### config.mk
export PLATFORM = ihp-sg13g2
export DESIGN_NAME = dm_arbiter_flat
export DESIGN_NICKNAME = d
export VERILOG_FILES = /design/src/rtl/dm_arbiter_if.sv /design/src/rtl/dm_arbiter.sv /design/src/flat_wrapper.sv
export SDC_FILE = /design/constraint.sdc
export NUM_CORES = 1
export LEC_CHECK = 0
export BUFFER_PORTS_ARGS = -buffer_cell sg13g2_buf_4
export CAP_MARGIN = 20
export CELL_PAD_IN_SITES_DETAIL_PLACEMENT = 0
export CELL_PAD_IN_SITES_GLOBAL_PLACEMENT = 1
export CORE_UTILIZATION = 42
export CTS_CLUSTER_SIZE = 7
export DETAILED_ROUTE_END_ITERATION = 10
export PLACE_DENSITY_LB_ADDON = 0.1
export SYNTH_ARGS = -nofsm -noshare
export SYNTH_HDL_FRONTEND = slang
export SYNTH_SLANG_ARGS = --single-unit
### constraint.sdc
create_clock -name clock -period 1.9 [get_ports clock]
set_input_delay 0.19 -clock clock [delete_from_list [all_inputs] [get_ports clock]]
set_output_delay 0.19 -clock clock [all_outputs]
set_load 0.01 [all_outputs]
### src/rtl/dm_arbiter_if.sv
`default_nettype none
// ============================================================================
// Module   : dm_arbiter_if
// Purpose  : Two-master request/ack bus plus the shared data-memory pins.
// Revision : 1.0
// ============================================================================
interface dm_arbiter_if #(
    parameter int ADDR_W = 12,
    parameter int DATA_W = 32
);
    logic              m0_req;
    logic              m0_write;
    logic [ADDR_W-1:0] m0_addr;
    logic [DATA_W-1:0] m0_wdata;
    logic [DATA_W-1:0] m0_rdata;
    logic              m0_ack;

    logic              m1_req;
    logic              m1_write;
    logic [ADDR_W-1:0] m1_addr;
    logic [DATA_W-1:0] m1_wdata;
    logic [DATA_W-1:0] m1_rdata;
    logic              m1_ack;

    logic              DM_enable;
    logic              DM_read;
    logic              DM_write;
    logic [ADDR_W-1:0] DM_address;
    logic [DATA_W-1:0] DM_in;
    logic [DATA_W-1:0] DM_out;

    logic              busy;
    logic [1:0]        grant;

    // Arbiter side
    modport slave (
        input  m0_req, m0_write, m0_addr, m0_wdata,
        input  m1_req, m1_write, m1_addr, m1_wdata,
        input  DM_out,
        output m0_rdata, m0_ack, m1_rdata, m1_ack,
        output DM_enable, DM_read, DM_write, DM_address, DM_in,
        output busy, grant
    );

    // Requesters and memory side
    modport master (
        output m0_req, m0_write, m0_addr, m0_wdata,
        output m1_req, m1_write, m1_addr, m1_wdata,
        output DM_out,
        input  m0_rdata, m0_ack, m1_rdata, m1_ack,
        input  DM_enable, DM_read, DM_write, DM_address, DM_in,
        input  busy, grant
    );
endinterface
`default_nettype wire

### src/rtl/dm_arbiter.sv
`default_nettype none
// ============================================================================
// Module   : dm_arbiter
// Purpose  : Round-robin sharing of one data-memory port between two masters
//            with a fixed, parameterised access latency and one-cycle ack.
// Revision : 1.0
// ============================================================================
module dm_arbiter #(
    parameter int ADDR_W      = 12,
    parameter int DATA_W      = 32,
    parameter int MEM_LATENCY = 1
) (
    input  wire logic   clock,
    input  wire logic   reset,
    dm_arbiter_if.slave bus
);
    localparam int                 c_CNT_W = 4;
    localparam logic [c_CNT_W-1:0] c_LAT   = c_CNT_W'(MEM_LATENCY);
    localparam logic [c_CNT_W-1:0] c_ONE   = c_CNT_W'(1);

    typedef enum logic [1:0] {
        S_IDLE   = 2'd0,
        S_ACCESS = 2'd1,
        S_RESP   = 2'd2
    } state_t;

    state_t              r_state;
    logic [c_CNT_W-1:0]  r_cnt;
    logic                r_last_grant;
    logic [1:0]          r_grant;
    logic                r_busy;
    logic                r_en;
    logic                r_rd;
    logic                r_wr;
    logic [ADDR_W-1:0]   r_addr;
    logic [DATA_W-1:0]   r_din;
    logic [1:0]          r_ack;
    logic [DATA_W-1:0]   r_rdata0;
    logic [DATA_W-1:0]   r_rdata1;

    logic                w_any_req;
    logic                w_pick_m1;
    logic                w_write;
    logic [ADDR_W-1:0]   w_addr;
    logic [DATA_W-1:0]   w_wdata;

    assign w_any_req = bus.m0_req | bus.m1_req;
    // On a tie the master that was not served last wins.
    assign w_pick_m1 = bus.m1_req & (~bus.m0_req | ~r_last_grant);
    assign w_write   = w_pick_m1 ? bus.m1_write : bus.m0_write;
    assign w_addr    = w_pick_m1 ? bus.m1_addr  : bus.m0_addr;
    assign w_wdata   = w_pick_m1 ? bus.m1_wdata : bus.m0_wdata;

    // The DM strobe registers double as the latched command.
    always_ff @(posedge clock or negedge reset) begin
        if (!reset) begin
            r_state      <= S_IDLE;
            r_cnt        <= '0;
            r_last_grant <= 1'b1;
            r_grant      <= 2'b00;
            r_busy       <= 1'b0;
            r_en         <= 1'b0;
            r_rd         <= 1'b0;
            r_wr         <= 1'b0;
            r_addr       <= '0;
            r_din        <= '0;
            r_ack        <= 2'b00;
            r_rdata0     <= '0;
            r_rdata1     <= '0;
        end else begin
            r_ack <= 2'b00;
            case (r_state)
                S_IDLE: begin
                    if (w_any_req) begin
                        r_grant <= w_pick_m1 ? 2'b10 : 2'b01;
                        r_busy  <= 1'b1;
                        r_cnt   <= c_LAT;
                        r_en    <= 1'b1;
                        r_rd    <= ~w_write;
                        r_wr    <= w_write;
                        r_addr  <= w_addr;
                        r_din   <= w_write ? w_wdata : '0;
                        r_state <= S_ACCESS;
                    end
                end
                S_ACCESS: begin
                    r_cnt <= r_cnt - c_ONE;
                    if (r_cnt == c_ONE) begin
                        if (!r_wr) begin
                            if (r_grant[0]) r_rdata0 <= bus.DM_out;
                            else            r_rdata1 <= bus.DM_out;
                        end
                        r_en    <= 1'b0;
                        r_rd    <= 1'b0;
                        r_wr    <= 1'b0;
                        r_addr  <= '0;
                        r_din   <= '0;
                        r_ack   <= r_grant;
                        r_state <= S_RESP;
                    end
                end
                S_RESP: begin
                    r_last_grant <= r_grant[1];
                    r_grant      <= 2'b00;
                    r_busy       <= 1'b0;
                    r_state      <= S_IDLE;
                end
                default: begin
                    r_state <= S_IDLE;
                end
            endcase
        end
    end

    assign bus.DM_enable  = r_en;
    assign bus.DM_read    = r_rd;
    assign bus.DM_write   = r_wr;
    assign bus.DM_address = r_addr;
    assign bus.DM_in      = r_din;
    assign bus.m0_ack     = r_ack[0];
    assign bus.m1_ack     = r_ack[1];
    assign bus.m0_rdata   = r_rdata0;
    assign bus.m1_rdata   = r_rdata1;
    assign bus.busy       = r_busy;
    assign bus.grant      = r_grant;
endmodule
`default_nettype wire

### src/flat_wrapper.sv
// flat-port wrapper written by rule: the top's interface ports become plain ports
module dm_arbiter_flat 
#(
    parameter int ADDR_W      = 12,
    parameter int DATA_W      = 32,
    parameter int MEM_LATENCY = 1
)
  (clock, reset, bus_m0_req, bus_m0_write, bus_m0_addr, bus_m0_wdata, bus_m1_req, bus_m1_write, bus_m1_addr, bus_m1_wdata, bus_DM_out, bus_m0_rdata, bus_m0_ack, bus_m1_rdata, bus_m1_ack, bus_DM_enable, bus_DM_read, bus_DM_write, bus_DM_address, bus_DM_in, bus_busy, bus_grant);
  dm_arbiter_if #(.ADDR_W(ADDR_W), .DATA_W(DATA_W)) bus_i ();
  input  wire logic clock;
  input  wire logic reset;
  input wire logic [$bits(bus_i.m0_req)-1:0] bus_m0_req;
  input wire logic [$bits(bus_i.m0_write)-1:0] bus_m0_write;
  input wire logic [$bits(bus_i.m0_addr)-1:0] bus_m0_addr;
  input wire logic [$bits(bus_i.m0_wdata)-1:0] bus_m0_wdata;
  input wire logic [$bits(bus_i.m1_req)-1:0] bus_m1_req;
  input wire logic [$bits(bus_i.m1_write)-1:0] bus_m1_write;
  input wire logic [$bits(bus_i.m1_addr)-1:0] bus_m1_addr;
  input wire logic [$bits(bus_i.m1_wdata)-1:0] bus_m1_wdata;
  input wire logic [$bits(bus_i.DM_out)-1:0] bus_DM_out;
  output wire logic [$bits(bus_i.m0_rdata)-1:0] bus_m0_rdata;
  output wire logic [$bits(bus_i.m0_ack)-1:0] bus_m0_ack;
  output wire logic [$bits(bus_i.m1_rdata)-1:0] bus_m1_rdata;
  output wire logic [$bits(bus_i.m1_ack)-1:0] bus_m1_ack;
  output wire logic [$bits(bus_i.DM_enable)-1:0] bus_DM_enable;
  output wire logic [$bits(bus_i.DM_read)-1:0] bus_DM_read;
  output wire logic [$bits(bus_i.DM_write)-1:0] bus_DM_write;
  output wire logic [$bits(bus_i.DM_address)-1:0] bus_DM_address;
  output wire logic [$bits(bus_i.DM_in)-1:0] bus_DM_in;
  output wire logic [$bits(bus_i.busy)-1:0] bus_busy;
  output wire logic [$bits(bus_i.grant)-1:0] bus_grant;
  assign bus_i.m0_req = bus_m0_req;
  assign bus_i.m0_write = bus_m0_write;
  assign bus_i.m0_addr = bus_m0_addr;
  assign bus_i.m0_wdata = bus_m0_wdata;
  assign bus_i.m1_req = bus_m1_req;
  assign bus_i.m1_write = bus_m1_write;
  assign bus_i.m1_addr = bus_m1_addr;
  assign bus_i.m1_wdata = bus_m1_wdata;
  assign bus_i.DM_out = bus_DM_out;
  assign bus_m0_rdata = bus_i.m0_rdata;
  assign bus_m0_ack = bus_i.m0_ack;
  assign bus_m1_rdata = bus_i.m1_rdata;
  assign bus_m1_ack = bus_i.m1_ack;
  assign bus_DM_enable = bus_i.DM_enable;
  assign bus_DM_read = bus_i.DM_read;
  assign bus_DM_write = bus_i.DM_write;
  assign bus_DM_address = bus_i.DM_address;
  assign bus_DM_in = bus_i.DM_in;
  assign bus_busy = bus_i.busy;
  assign bus_grant = bus_i.grant;
  dm_arbiter #(.ADDR_W(ADDR_W), .DATA_W(DATA_W), .MEM_LATENCY(MEM_LATENCY)) u_core (.clock(clock), .reset(reset), .bus(bus_i));
endmodule
==> results of run 1 <==
-- synth_stat cells, drive strengths merged --
cell and n:
and2 3, or2 1, nand2b 8, nor2 5, nor2b 2, nor3 4, nand4 2, a21o 3
buf 41, or4 1, and3 44, nand2 5, nand3 46, inv 4, or3 1, o21ai 50
mux2 65, a21oi 46, dfrbpq 123, nand3b 2
-- report_power, final --
part	switching (uW)	internal (uW)	total, uW
Combinational	1450	2010	3460
Clock	981	2500	3480
Sequential	498	5240	5740
-- critical path, stage by stage (launching register included) --
cell,delay (ns)
dfrbpq_1,0.22
nand2b_2,0.14
or4_1,0.14
buf_1,0.18
buf_1,0.21
buf_1,0.18
buf_1,0.15
nand3_1,0.10
o21ai_1,0.06
-- sequential cells by signal, summed over array words and instances (netlist names) --
| name | cells |
|---|---|
| u_core.bus.DM_read | 1 |
| u_core.r_cnt | 4 |
| u_core.bus.DM_enable | 1 |
| u_core.bus.m0_rdata | 32 |
| u_core.r_ack | 2 |
| u_core.r_state | 2 |
| u_core.bus.DM_write | 1 |
| u_core.r_last_grant | 1 |
| u_core.bus.busy | 1 |
| u_core.bus.m1_rdata | 32 |
| u_core.bus.DM_address | 12 |
| u_core.bus.DM_in | 32 |
| u_core.bus.grant | 2 |
-- worst min path at each step --
stage	end
2_1_floorplan	u_core.r_last_grant$_DFFE_PN1P_
3_3_place_gp	u_core.bus.DM_address[11]$_DFFE_PN0P_
3_5_place_dp	u_core.bus.DM_address[7]$_DFFE_PN0P_
4_1_cts	u_core.bus.m0_rdata[26]$_DFFE_PN0P_
5_1_grt	u_core.bus.m1_rdata[26]$_DFFE_PN0P_
6_report	u_core.bus.m0_rdata[26]$_DFFE_PN0P_
-- layer usage --
metal | track usage | up-vias | share of wire
Metal1 | - | 2426 | -
Metal4 | 0 | 0 | 0.0047
Metal2 | 0.2355 | 2073 | 0.54
Metal3 | 0.1513 | 39 | 0.45
Metal5 | 0 | - | 0
-- layout make-up --
type	instances	area (um^2)	area share
Clock buffer	49	1504	0.09815
Clock inverter	5	27.22	0.001776
Inverter	4	27.22	0.001776
Multi-Input combinational cell	288	3380	0.2206
Sequential cell	123	6026	0.3932
Timing Repair Buffer	333	4360	0.2845
-- per-stage QoR --
step | cell area, um^2 | power [uW] | worst slack [ns] | hold slack, ns | util
3_5_place_dp | 13500 | 9238 | 0.3704 | 0.2846 | 0.5831
5_1_grt | 15320 | 13280 | 0.1683 | 0.0002272 | 0.6619
4_1_cts | 15110 | 12770 | 0.3519 | 0.0002199 | 0.6527
6_report | 15320 | 12680 | 0.3670 | 0.02376 | 0.6619
2_1_floorplan | 9883 | 7185 | 0.7559 | 0.2704 | -
3_3_place_gp | 13500 | 9177 | 0.4279 | 0.2781 | 0.5831
-- cell families after synthesis --
logic type             Yosys count  synth area share
AND/OR/NAND/NOR                124            0.1307
flip-flops                     123            0.6097
AO/OA/AOI/OAI                   99           0.09198
multiplexers                    65            0.1193
buffers and inverters           45           0.04828
==> impl_metrics.yaml, run 1 <==
final_layout:
  nets: 925
  final_common_cell: "buf_4"
  nFillCells: 1070
  insertedDiodeCount: 0
  layout.cells.most_common_list: "buf_4 (244), dfrbpq_1 (123), buf_1 (66)"
  finalNonFillerCells: 802
  syn2layout_area_growth_pct: 55.06
  final_layout_size_suffix_gt1_frac: 0.3741
synthesis:
  ys_seq_area_frac: 0.6097
  yosys_warnings: 1
  yosysTopAreaCellShare: 0.6097
  ys_types: 25
  avgSynthCellArea_um2: 21.67
  yosysTopAreaCell: "dfrbpq_1"
  syn_area_um2: 9883
  synth_nets: 582
  synthesis.instances: 456
  yosys-top-cells-area: "dfrbpq_1 (61%), mux2_1 (12%), and3_1 (5.7%), o21ai_1 (4.6%), a21oi_1 (4.2%)"
  ys_seq_elements: 123
critical_path:
  rr_startpoint: "u_core.r_state[1]$_DFFE_PN0P_"
  required_ns: 2.12
  criticalPathCategory: "register to register"
  crit_end: "u_core.bus.DM_in[5]$_DFFE_PN0P_"
  rr_endpoint: "u_core.bus.DM_in[5]$_DFFE_PN0P_"
  worstPathArrival_ns: 1.75
  worstSetupStartpoint: "u_core.r_state[1]$_DFFE_PN0P_"
  crit_path_start_kind: "register"
  r2r_setup_slack_ns: 0.37
  cp_max_fo: 8
  crit_path_end_kind: "register"
  worstRegToRegCells: 8
sta:
  fanout_violations: 1
  slew_headroom: 0.8498
  worstMarginPinSlew_ns: 0.3767
  fin_skew_ns: 0.02162
  fmax_mhz: 652.3
  finalSetupViolCount: 0
  post-route-min-period_ns: 1.533
  hold_violations: 0
  rsz0062_at_grt: "no"
  slew_viol_final: 0
  fin_tns_setup_ns: 0
  finalCritPeriodShare: 0.8068
placed_design:
  dp.cells: 730
  dp_hpwl_um: 19770
  routabilityCongestion: 0.5897
  port_buffers: 241
detailed_routing:
  wl_metal2_um: 13500
  final_antenna_net_count: 0
  wl_metal4_um: 116
  dr.pass1.iters: 4
  viasPerCell: 5.658
  num_vias: 4538
  dr_wl_metal3_um: 11280
  wl_per_cell_um: 31.05
  initialDrtViolationCount: 179
  drt_wl_total_um: 24900
  drc_errors: 0
floorplanning:
  die_w_um: 188.4
  taps: 0
  std_cell_rows: 40
  io_pins: 242
  start_util: 0.4269
  fp.dieH_um: 188.4
  die_area_um2: 35490
  coreArea_um2: 23150
power:
  vdd_drop_max_mv: 11.21
  power_density_nw_per_um2: 827.5
  p_leak_uw: 0.6487
global_route:
  grt_pass1_vias: 5071
  grt_pass1_wl_um: 38010
  grt_antenna_before_repair: 0
  grt_max_degree: 17
  grt_usage: 0.09438
  overflow: 0
clock_tree:
  path_clk_slew_ns: 0.02
  clk_root_buffer_cell: "buf_8"
  postCtsSetupRepairBufs: 0
  cts-htree-levels: 5
  cts.hold.buffers_added: 5
  cts_made_buffers: 49
  cts_tree: "done"
  cts.sinks: 123
  clk_latency_ns: 0.37
  clockBufferDepth: 3
  cts_resized: 0
worst_hold_path:
  hold_path_class: "primary input to register"
  min_path_cells: 2
  hold_start: "bus_DM_out[26]"
outcome:
  status: "finished with violations"
  violations: "fanout limit"
flow_run:
  maxCapViolCount: 0
Note: power is estimated with default switching activity, not from simulation.
==> run 2, diff against run 1 <==
- ABC_AREA: unset -> 1
- CORE_UTILIZATION: 42 -> 35
- clock period: 1.9 -> 1.3 ns (I/O delays scaled with it)
==> run 2 against run 1 <==
Compared with the run above:
- the run still ends with fanout limit unresolved
- routed wire length grew 14%
- highest routed layer unchanged
- critical path depth fell by 5
- die area rose by 24%
- final area grew 9.5%
- synthesized cell count rose by 45%
- power rose by 44%
- first-iteration DRC count increased by 33%
- sequential share of layout area down 3.4 points
- clock skew is 0.012 ns lower
- sequential power is 41% higher
==> impl_metrics.yaml, run 2 <==
clock_tree:
  postCtsSetupRepairBufs: 0
  clockBufferDepth: 3
  clk_root_buffer_cell: "buf_8"
  cts_tree: "done"
  clk_latency_ns: 0.37
  cts-htree-levels: 5
  path_clk_slew_ns: 0.02
  cts_made_buffers: 49
  cts.sinks: 123
critical_path:
  cp_max_fo: 7
  cp_slowest_stage_delay_ns: 0.26
  required_ns: 1.17
  worstPathArrival_ns: 1.04
  criticalPathCategory: "register to output pin"
  crit_path_start_kind: "register"
  slowest_stage: "dfrbpq_1"
  path_cells: "buf_2, buf_1, buf_4"
  crit_path_end_kind: "output pin"
  r2r_setup_slack_ns: 0.15
placed_design:
  placed_cell_area_um2: 14270
  dp_hpwl_um: 22420
  port_buffers: 241
  routabilityCongestion: 0.5776
power:
  vdd_drop_max_mv: 13.50
  power_density_nw_per_um2: 1089
  power.total_uw: 18270
  p_leak_uw: 0.9599
global_route:
  grt_usage: 0.08696
  grt_max_degree: 17
  overflow: 0
  grt_pass1_wl_um: 43730
  grt_pass1_vias: 6252
  grt_antenna_before_repair: 0
floorplanning:
  taps: 0
  coreArea_um2: 29560
  die_w_um: 209.4
  fp.dieH_um: 209.4
  io_pins: 242
  start_util: 0.3603
  die_area_um2: 43870
  std_cell_rows: 45
sta:
  worstMarginPinSlew_ns: 0.2326
  slew_headroom: 0.9072
  finalSetupViolCount: 0
  hold_violations: 0
  rsz0062_at_grt: "no"
  fmax_mhz: 855.2
  fin_tns_setup_ns: 0
  fanout_violations: 1
  post-route-min-period_ns: 1.169
  hold_ws_ns: 0.02061
  slew_viol_final: 0
  fin_skew_ns: 0.009212
  finalCritPeriodShare: 0.8995
synthesis:
  yosys_warnings: 1
  yosysTopAreaCell: "dfrbpq_1"
  yosysTopAreaCellShare: 0.5658
  ys_seq_area_frac: 0.5658
  synthTopCellsByCount: "nand2_1 (239), dfrbpq_1 (123), nand3_1 (101)"
  ys_types: 20
  avgSynthCellArea_um2: 16.06
  ys.flop_type: "dfrbpq_1"
  synthesis.instances: 663
  ys_seq_elements: 123
  synth_nets: 789
  syn_area_um2: 10650
  synth_most_common_cell: "nand2_1"
  yosys-top-cells-area: "dfrbpq_1 (57%), nand2_1 (16%), nand3_1 (8.6%), o21ai_1 (5.5%), buf_8 (3.8%)"
worst_hold_path:
  hold_path_class: "primary input to register"
detailed_routing:
  initialDrtViolationCount: 238
  viasPerCell: 5.311
  drt_wl_total_um: 28380
  dr.pass1.iters: 4
  wl_per_cell_um: 26.65
  drc_errors: 0
  num_vias: 5656
  final_antenna_net_count: 0
final_layout:
  insertedDiodeCount: 0
  syn2layout_area_growth_pct: 57.61
  fin_area_um2: 16790
  final_common_cell: "buf_4"
  layout.cells.most_common_list: "buf_4 (250), nand2_1 (237), dfrbpq_1 (123)"
  nets: 1188
  final_layout_size_suffix_gt1_frac: 0.3230
flow_run:
  maxCapViolCount: 0
outcome:
  status: "finished with violations"
  violations: "fanout limit"
[run 2: changes by cell type in the layout (fill, tap and decap cells not counted), moves of 10 or more]
cell / delta
a21oi_1: -44
nor2_1: +10
o21ai_1: +14
nand3_1: +55
nand2_2: +16
mux2_1: -65
and3_1: -44
nand2_1: +232
dlygate4sd3_1: +42
inv_1: +38
buf_2: +12
[run 2: routing by layer]
metal	routed length [um]	vias up	global-route usage	share of wire
Metal2	15220	2596	0.2147	0.54
Metal4	206	0	0	0.0073
Metal5	0	-	0	0
Metal1	-	3015	-	-
Metal3	12960	45	0.1409	0.46
[run 2: metrics by stage]
| step | util | setup WS, ns | std cells |
|---|---|---|---|
| 3_3_place_gp | 0.4824 | 0.1698 | 950 |
| 6_report | 0.5680 | 0.1307 | 1065 |
| 3_5_place_dp | 0.4827 | 0.01801 | 951 |
| 2_1_floorplan | - | 0.3587 | 663 |
| 4_1_cts | 0.5671 | 0.02514 | 1064 |
| 5_1_grt | 0.5680 | 0.04583 | 1065 |
[run 2: where the power goes]
group | total (uW) | internal, uW | switching, uW
registers | 8100 | 7400 | 695
logic | 5100 | 2640 | 2460
clock network | 5070 | 3650 | 1420
total | 18300 | 13700 | 4580
[run 2: cells by family (layout without fill, tap and decap cells)]
logic type | after synthesis | after routing | share of synthesized area
compound gates | 69 | 69 | 0.05980
flops | 123 | 123 | 0.5658
buf+inv | 92 | 494 | 0.09080
simple gates | 379 | 379 | 0.2836
[run 2: repair_timing]
item	CTS	global route
endpoints found under the setup margin	0	10
hold buffers	59	1
hold endpoints to repair	80	1
resized for setup	0	3
[run 2: final timing paths]
check	from	endpoint	depth (start not counted)
max in group asynchronous	reset	u_core.bus.DM_in[14]$_DFFE_PN0P_	4
hold reg to reg	u_core.bus.DM_address[9]$_DFFE_PN0P_	u_core.bus.DM_address[9]$_DFFE_PN0P_	2
hold / removal	bus_m0_wdata[19]	u_core.bus.DM_in[19]$_DFFE_PN0P_	5
min in group asynchronous	reset	u_core.bus.DM_in[28]$_DFFE_PN0P_	2
setup / recovery	u_core.bus.grant[0]$_DFFE_PN0P_	bus_grant[0]	3
setup reg to reg	u_core.r_state[1]$_DFFE_PN0P_	u_core.bus.m0_rdata[16]$_DFFE_PN0P_	8
[run 2: worst max-delay path: cells and delay by family, from the launching register on]
family	cells	cell delay (ns)
buffers and inverters	3	0.41
DFF	1	0.26
[run 2: layout make-up]
cell class              count  area [um^2]
inverters                  45        259.5
clock inverters             5        27.22
repair buffers            395         5305
clock buffers              49         1504
fillers                  1589        12770
multi-input cells         448         3665
flip-flops and latches    123         6026
==> run 3, diff against run 2 <==
- CTS_CLUSTER_DIAMETER: unset -> 100
- clock period: 1.3 -> 1.05 ns (I/O delays scaled with it)
==> run 3 against run 2 <==
Compared with the run above:
- hold slack worse by 0.0063 ns
- critical path type is now register to register
- the run still ends with fanout limit unresolved
- power is 30% higher
- utilization is 4.4 points higher
==> impl_metrics.yaml, run 3 (synthesized netlist as in run 2, its figures left out) <==
sta:
  slew_headroom: 0.9062
  setup_ws_ns: 0.01686
  hold_violations: 0
  rsz0062_at_grt: "yes"
  worstMarginPinSlew_ns: 0.2352
  fanout_violations: 1
  post-route-min-period_ns: 1.033
  finalCritPeriodShare: 0.9839
  fin_skew_ns: 0.007321
  fin_tns_setup_ns: 0
  slew_viol_final: 0
  finalSetupViolCount: 0
  hold_ws_ns: 0.01431
  fmax_mhz: 967.9
global_route:
  grt_antenna_before_repair: 0
  metal2_usage: 0.2149
  metal4_usage: 0
  grt_max_degree: 17
  grt_pass1_vias: 6350
  metal3_usage: 0.1388
  grt_usage: 0.08641
  overflow: 0
  top_usage_layer: "Metal2"
  grt_pass1_wl_um: 43820
critical_path:
  required_ns: 1.29
  worstPathArrival_ns: 1.27
  rr_startpoint: "u_core.r_cnt[1]$_DFFE_PN0P_"
  crit_path_end_kind: "register"
  criticalPathCategory: "register to register"
  worstSetupStartpoint: "u_core.r_cnt[1]$_DFFE_PN0P_"
  crit_path_start_kind: "register"
  cp_max_fo: 8
placed_design:
  pre_cts_slack_ns: -0.03825
  routabilityCongestion: 0.5814
  dp.cells: 968
  placed_cell_area_um2: 14610
  port_buffers: 241
  dp_hpwl_um: 22310
power:
  p_leak_uw: 0.9087
  vdd_drop_max_mv: 22.85
  power_density_nw_per_um2: 1314
floorplanning:
  io_pins: 242
  fp.dieH_um: 209.4
  die_area_um2: 43870
  taps: 0
  coreArea_um2: 29560
  std_cell_rows: 45
  start_util: 0.3603
  die_w_um: 209.4
worst_hold_path:
  hold_start: "bus_m0_wdata[4]"
  hold_path_class: "primary input to register"
clock_tree:
  cts.sinks: 123
  cts_tree: "done"
  path_clk_slew_ns: 0.02
  cts-htree-levels: 5
  clk_latency_ns: 0.36
  clockBufferDepth: 3
  clk_root_buffer_cell: "buf_8"
  cts_made_buffers: 49
detailed_routing:
  initialDrtViolationCount: 226
  drc_errors: 0
  final_antenna_net_count: 0
  drt_wl_total_um: 28780
  wl_per_cell_um: 25.58
  num_vias: 5834
  viasPerCell: 5.186
  dr.pass1.iters: 4
flow_run:
  maxCapViolCount: 0
final_layout:
  nets: 1248
  insertedDiodeCount: 0
  finalNonFillerCells: 1125
  final_layout_size_suffix_gt1_frac: 0.3511
  syn2layout_area_growth_pct: 69.74
  layout.cells.most_common_list: "buf_4 (250), nand2_1 (234), dfrbpq_1 (118)"
  final_common_cell: "buf_4"
  fin_area_um2: 18080
outcome:
  status: "finished with violations"
  violations: "fanout limit"
## run 3: final cells by class
| class | count | area (um^2) |
|---|---|---|
| Sequential cell | 123 | 6035 |
| Clock buffer | 49 | 1504 |
| Inverter | 45 | 263.1 |
| Clock inverter | 5 | 27.22 |
| Timing Repair Buffer | 455 | 6566 |
| Fill cell | 1502 | 11480 |
| Multi-Input combinational cell | 448 | 3683 |
## run 3: per-layer routing
layer,up-vias,routed length [um]
Metal1,3140,-
Metal2,2633,15410
Metal3,61,12850
Metal4,0,513
Metal5,-,0
## run 3: worst paths after layout
| kind | endpoint | slack [ns] | depth (start not counted) |
|---|---|---|---|
| max in group asynchronous | u_core.bus.m0_rdata[7]$_DFFE_PN0P_ | 0.32 | 4 |
| setup reg to reg | u_core.bus.m0_rdata[11]$_DFFE_PN0P_ | 0.02 | 8 |
| hold / removal | u_core.bus.DM_in[4]$_DFFE_PN0P_ | 0.01 | 5 |
| hold reg to reg | u_core.bus.DM_in[26]$_DFFE_PN0P_ | 0.29 | 2 |
| min in group asynchronous | u_core.bus.DM_address[6]$_DFFE_PN0P_ | 0.34 | 2 |
| setup / recovery | u_core.bus.m0_rdata[11]$_DFFE_PN0P_ | 0.02 | 8 |
## run 3: per-stage QoR
step	utilization	power (uW)
floorplan	-	12870
global placement	0.4942	16580
detailed placement	0.4942	16680
CTS	0.5942	23370
global route	0.6117	24920
finish	0.6117	23760
## run 3: what timing repair did
action	CTS	global route
endpoints found under the hold margin	98	0
resized for setup	10	59
pin swaps	2	32
setup buffers	4	17
hold buffers	82	0
setup endpoints to repair	33	106
## run 3: critical path, stage by stage, from the launching register on
cell	delay, ns
dfrbpq_2	0.19
nor2_2	0.08
nand2_2	0.07
buf_2	0.09
nor3_2	0.15
buf_8	0.13
buf_8	0.08
nand3_1	0.07
nand2_1	0.05
## run 3: power by group
group	switching (uW)	total [uW]	internal, uW
combinational	3260	7430	4170
clock	1780	6300	4520
sequential	856	10000	9180
total	5890	23800	17900
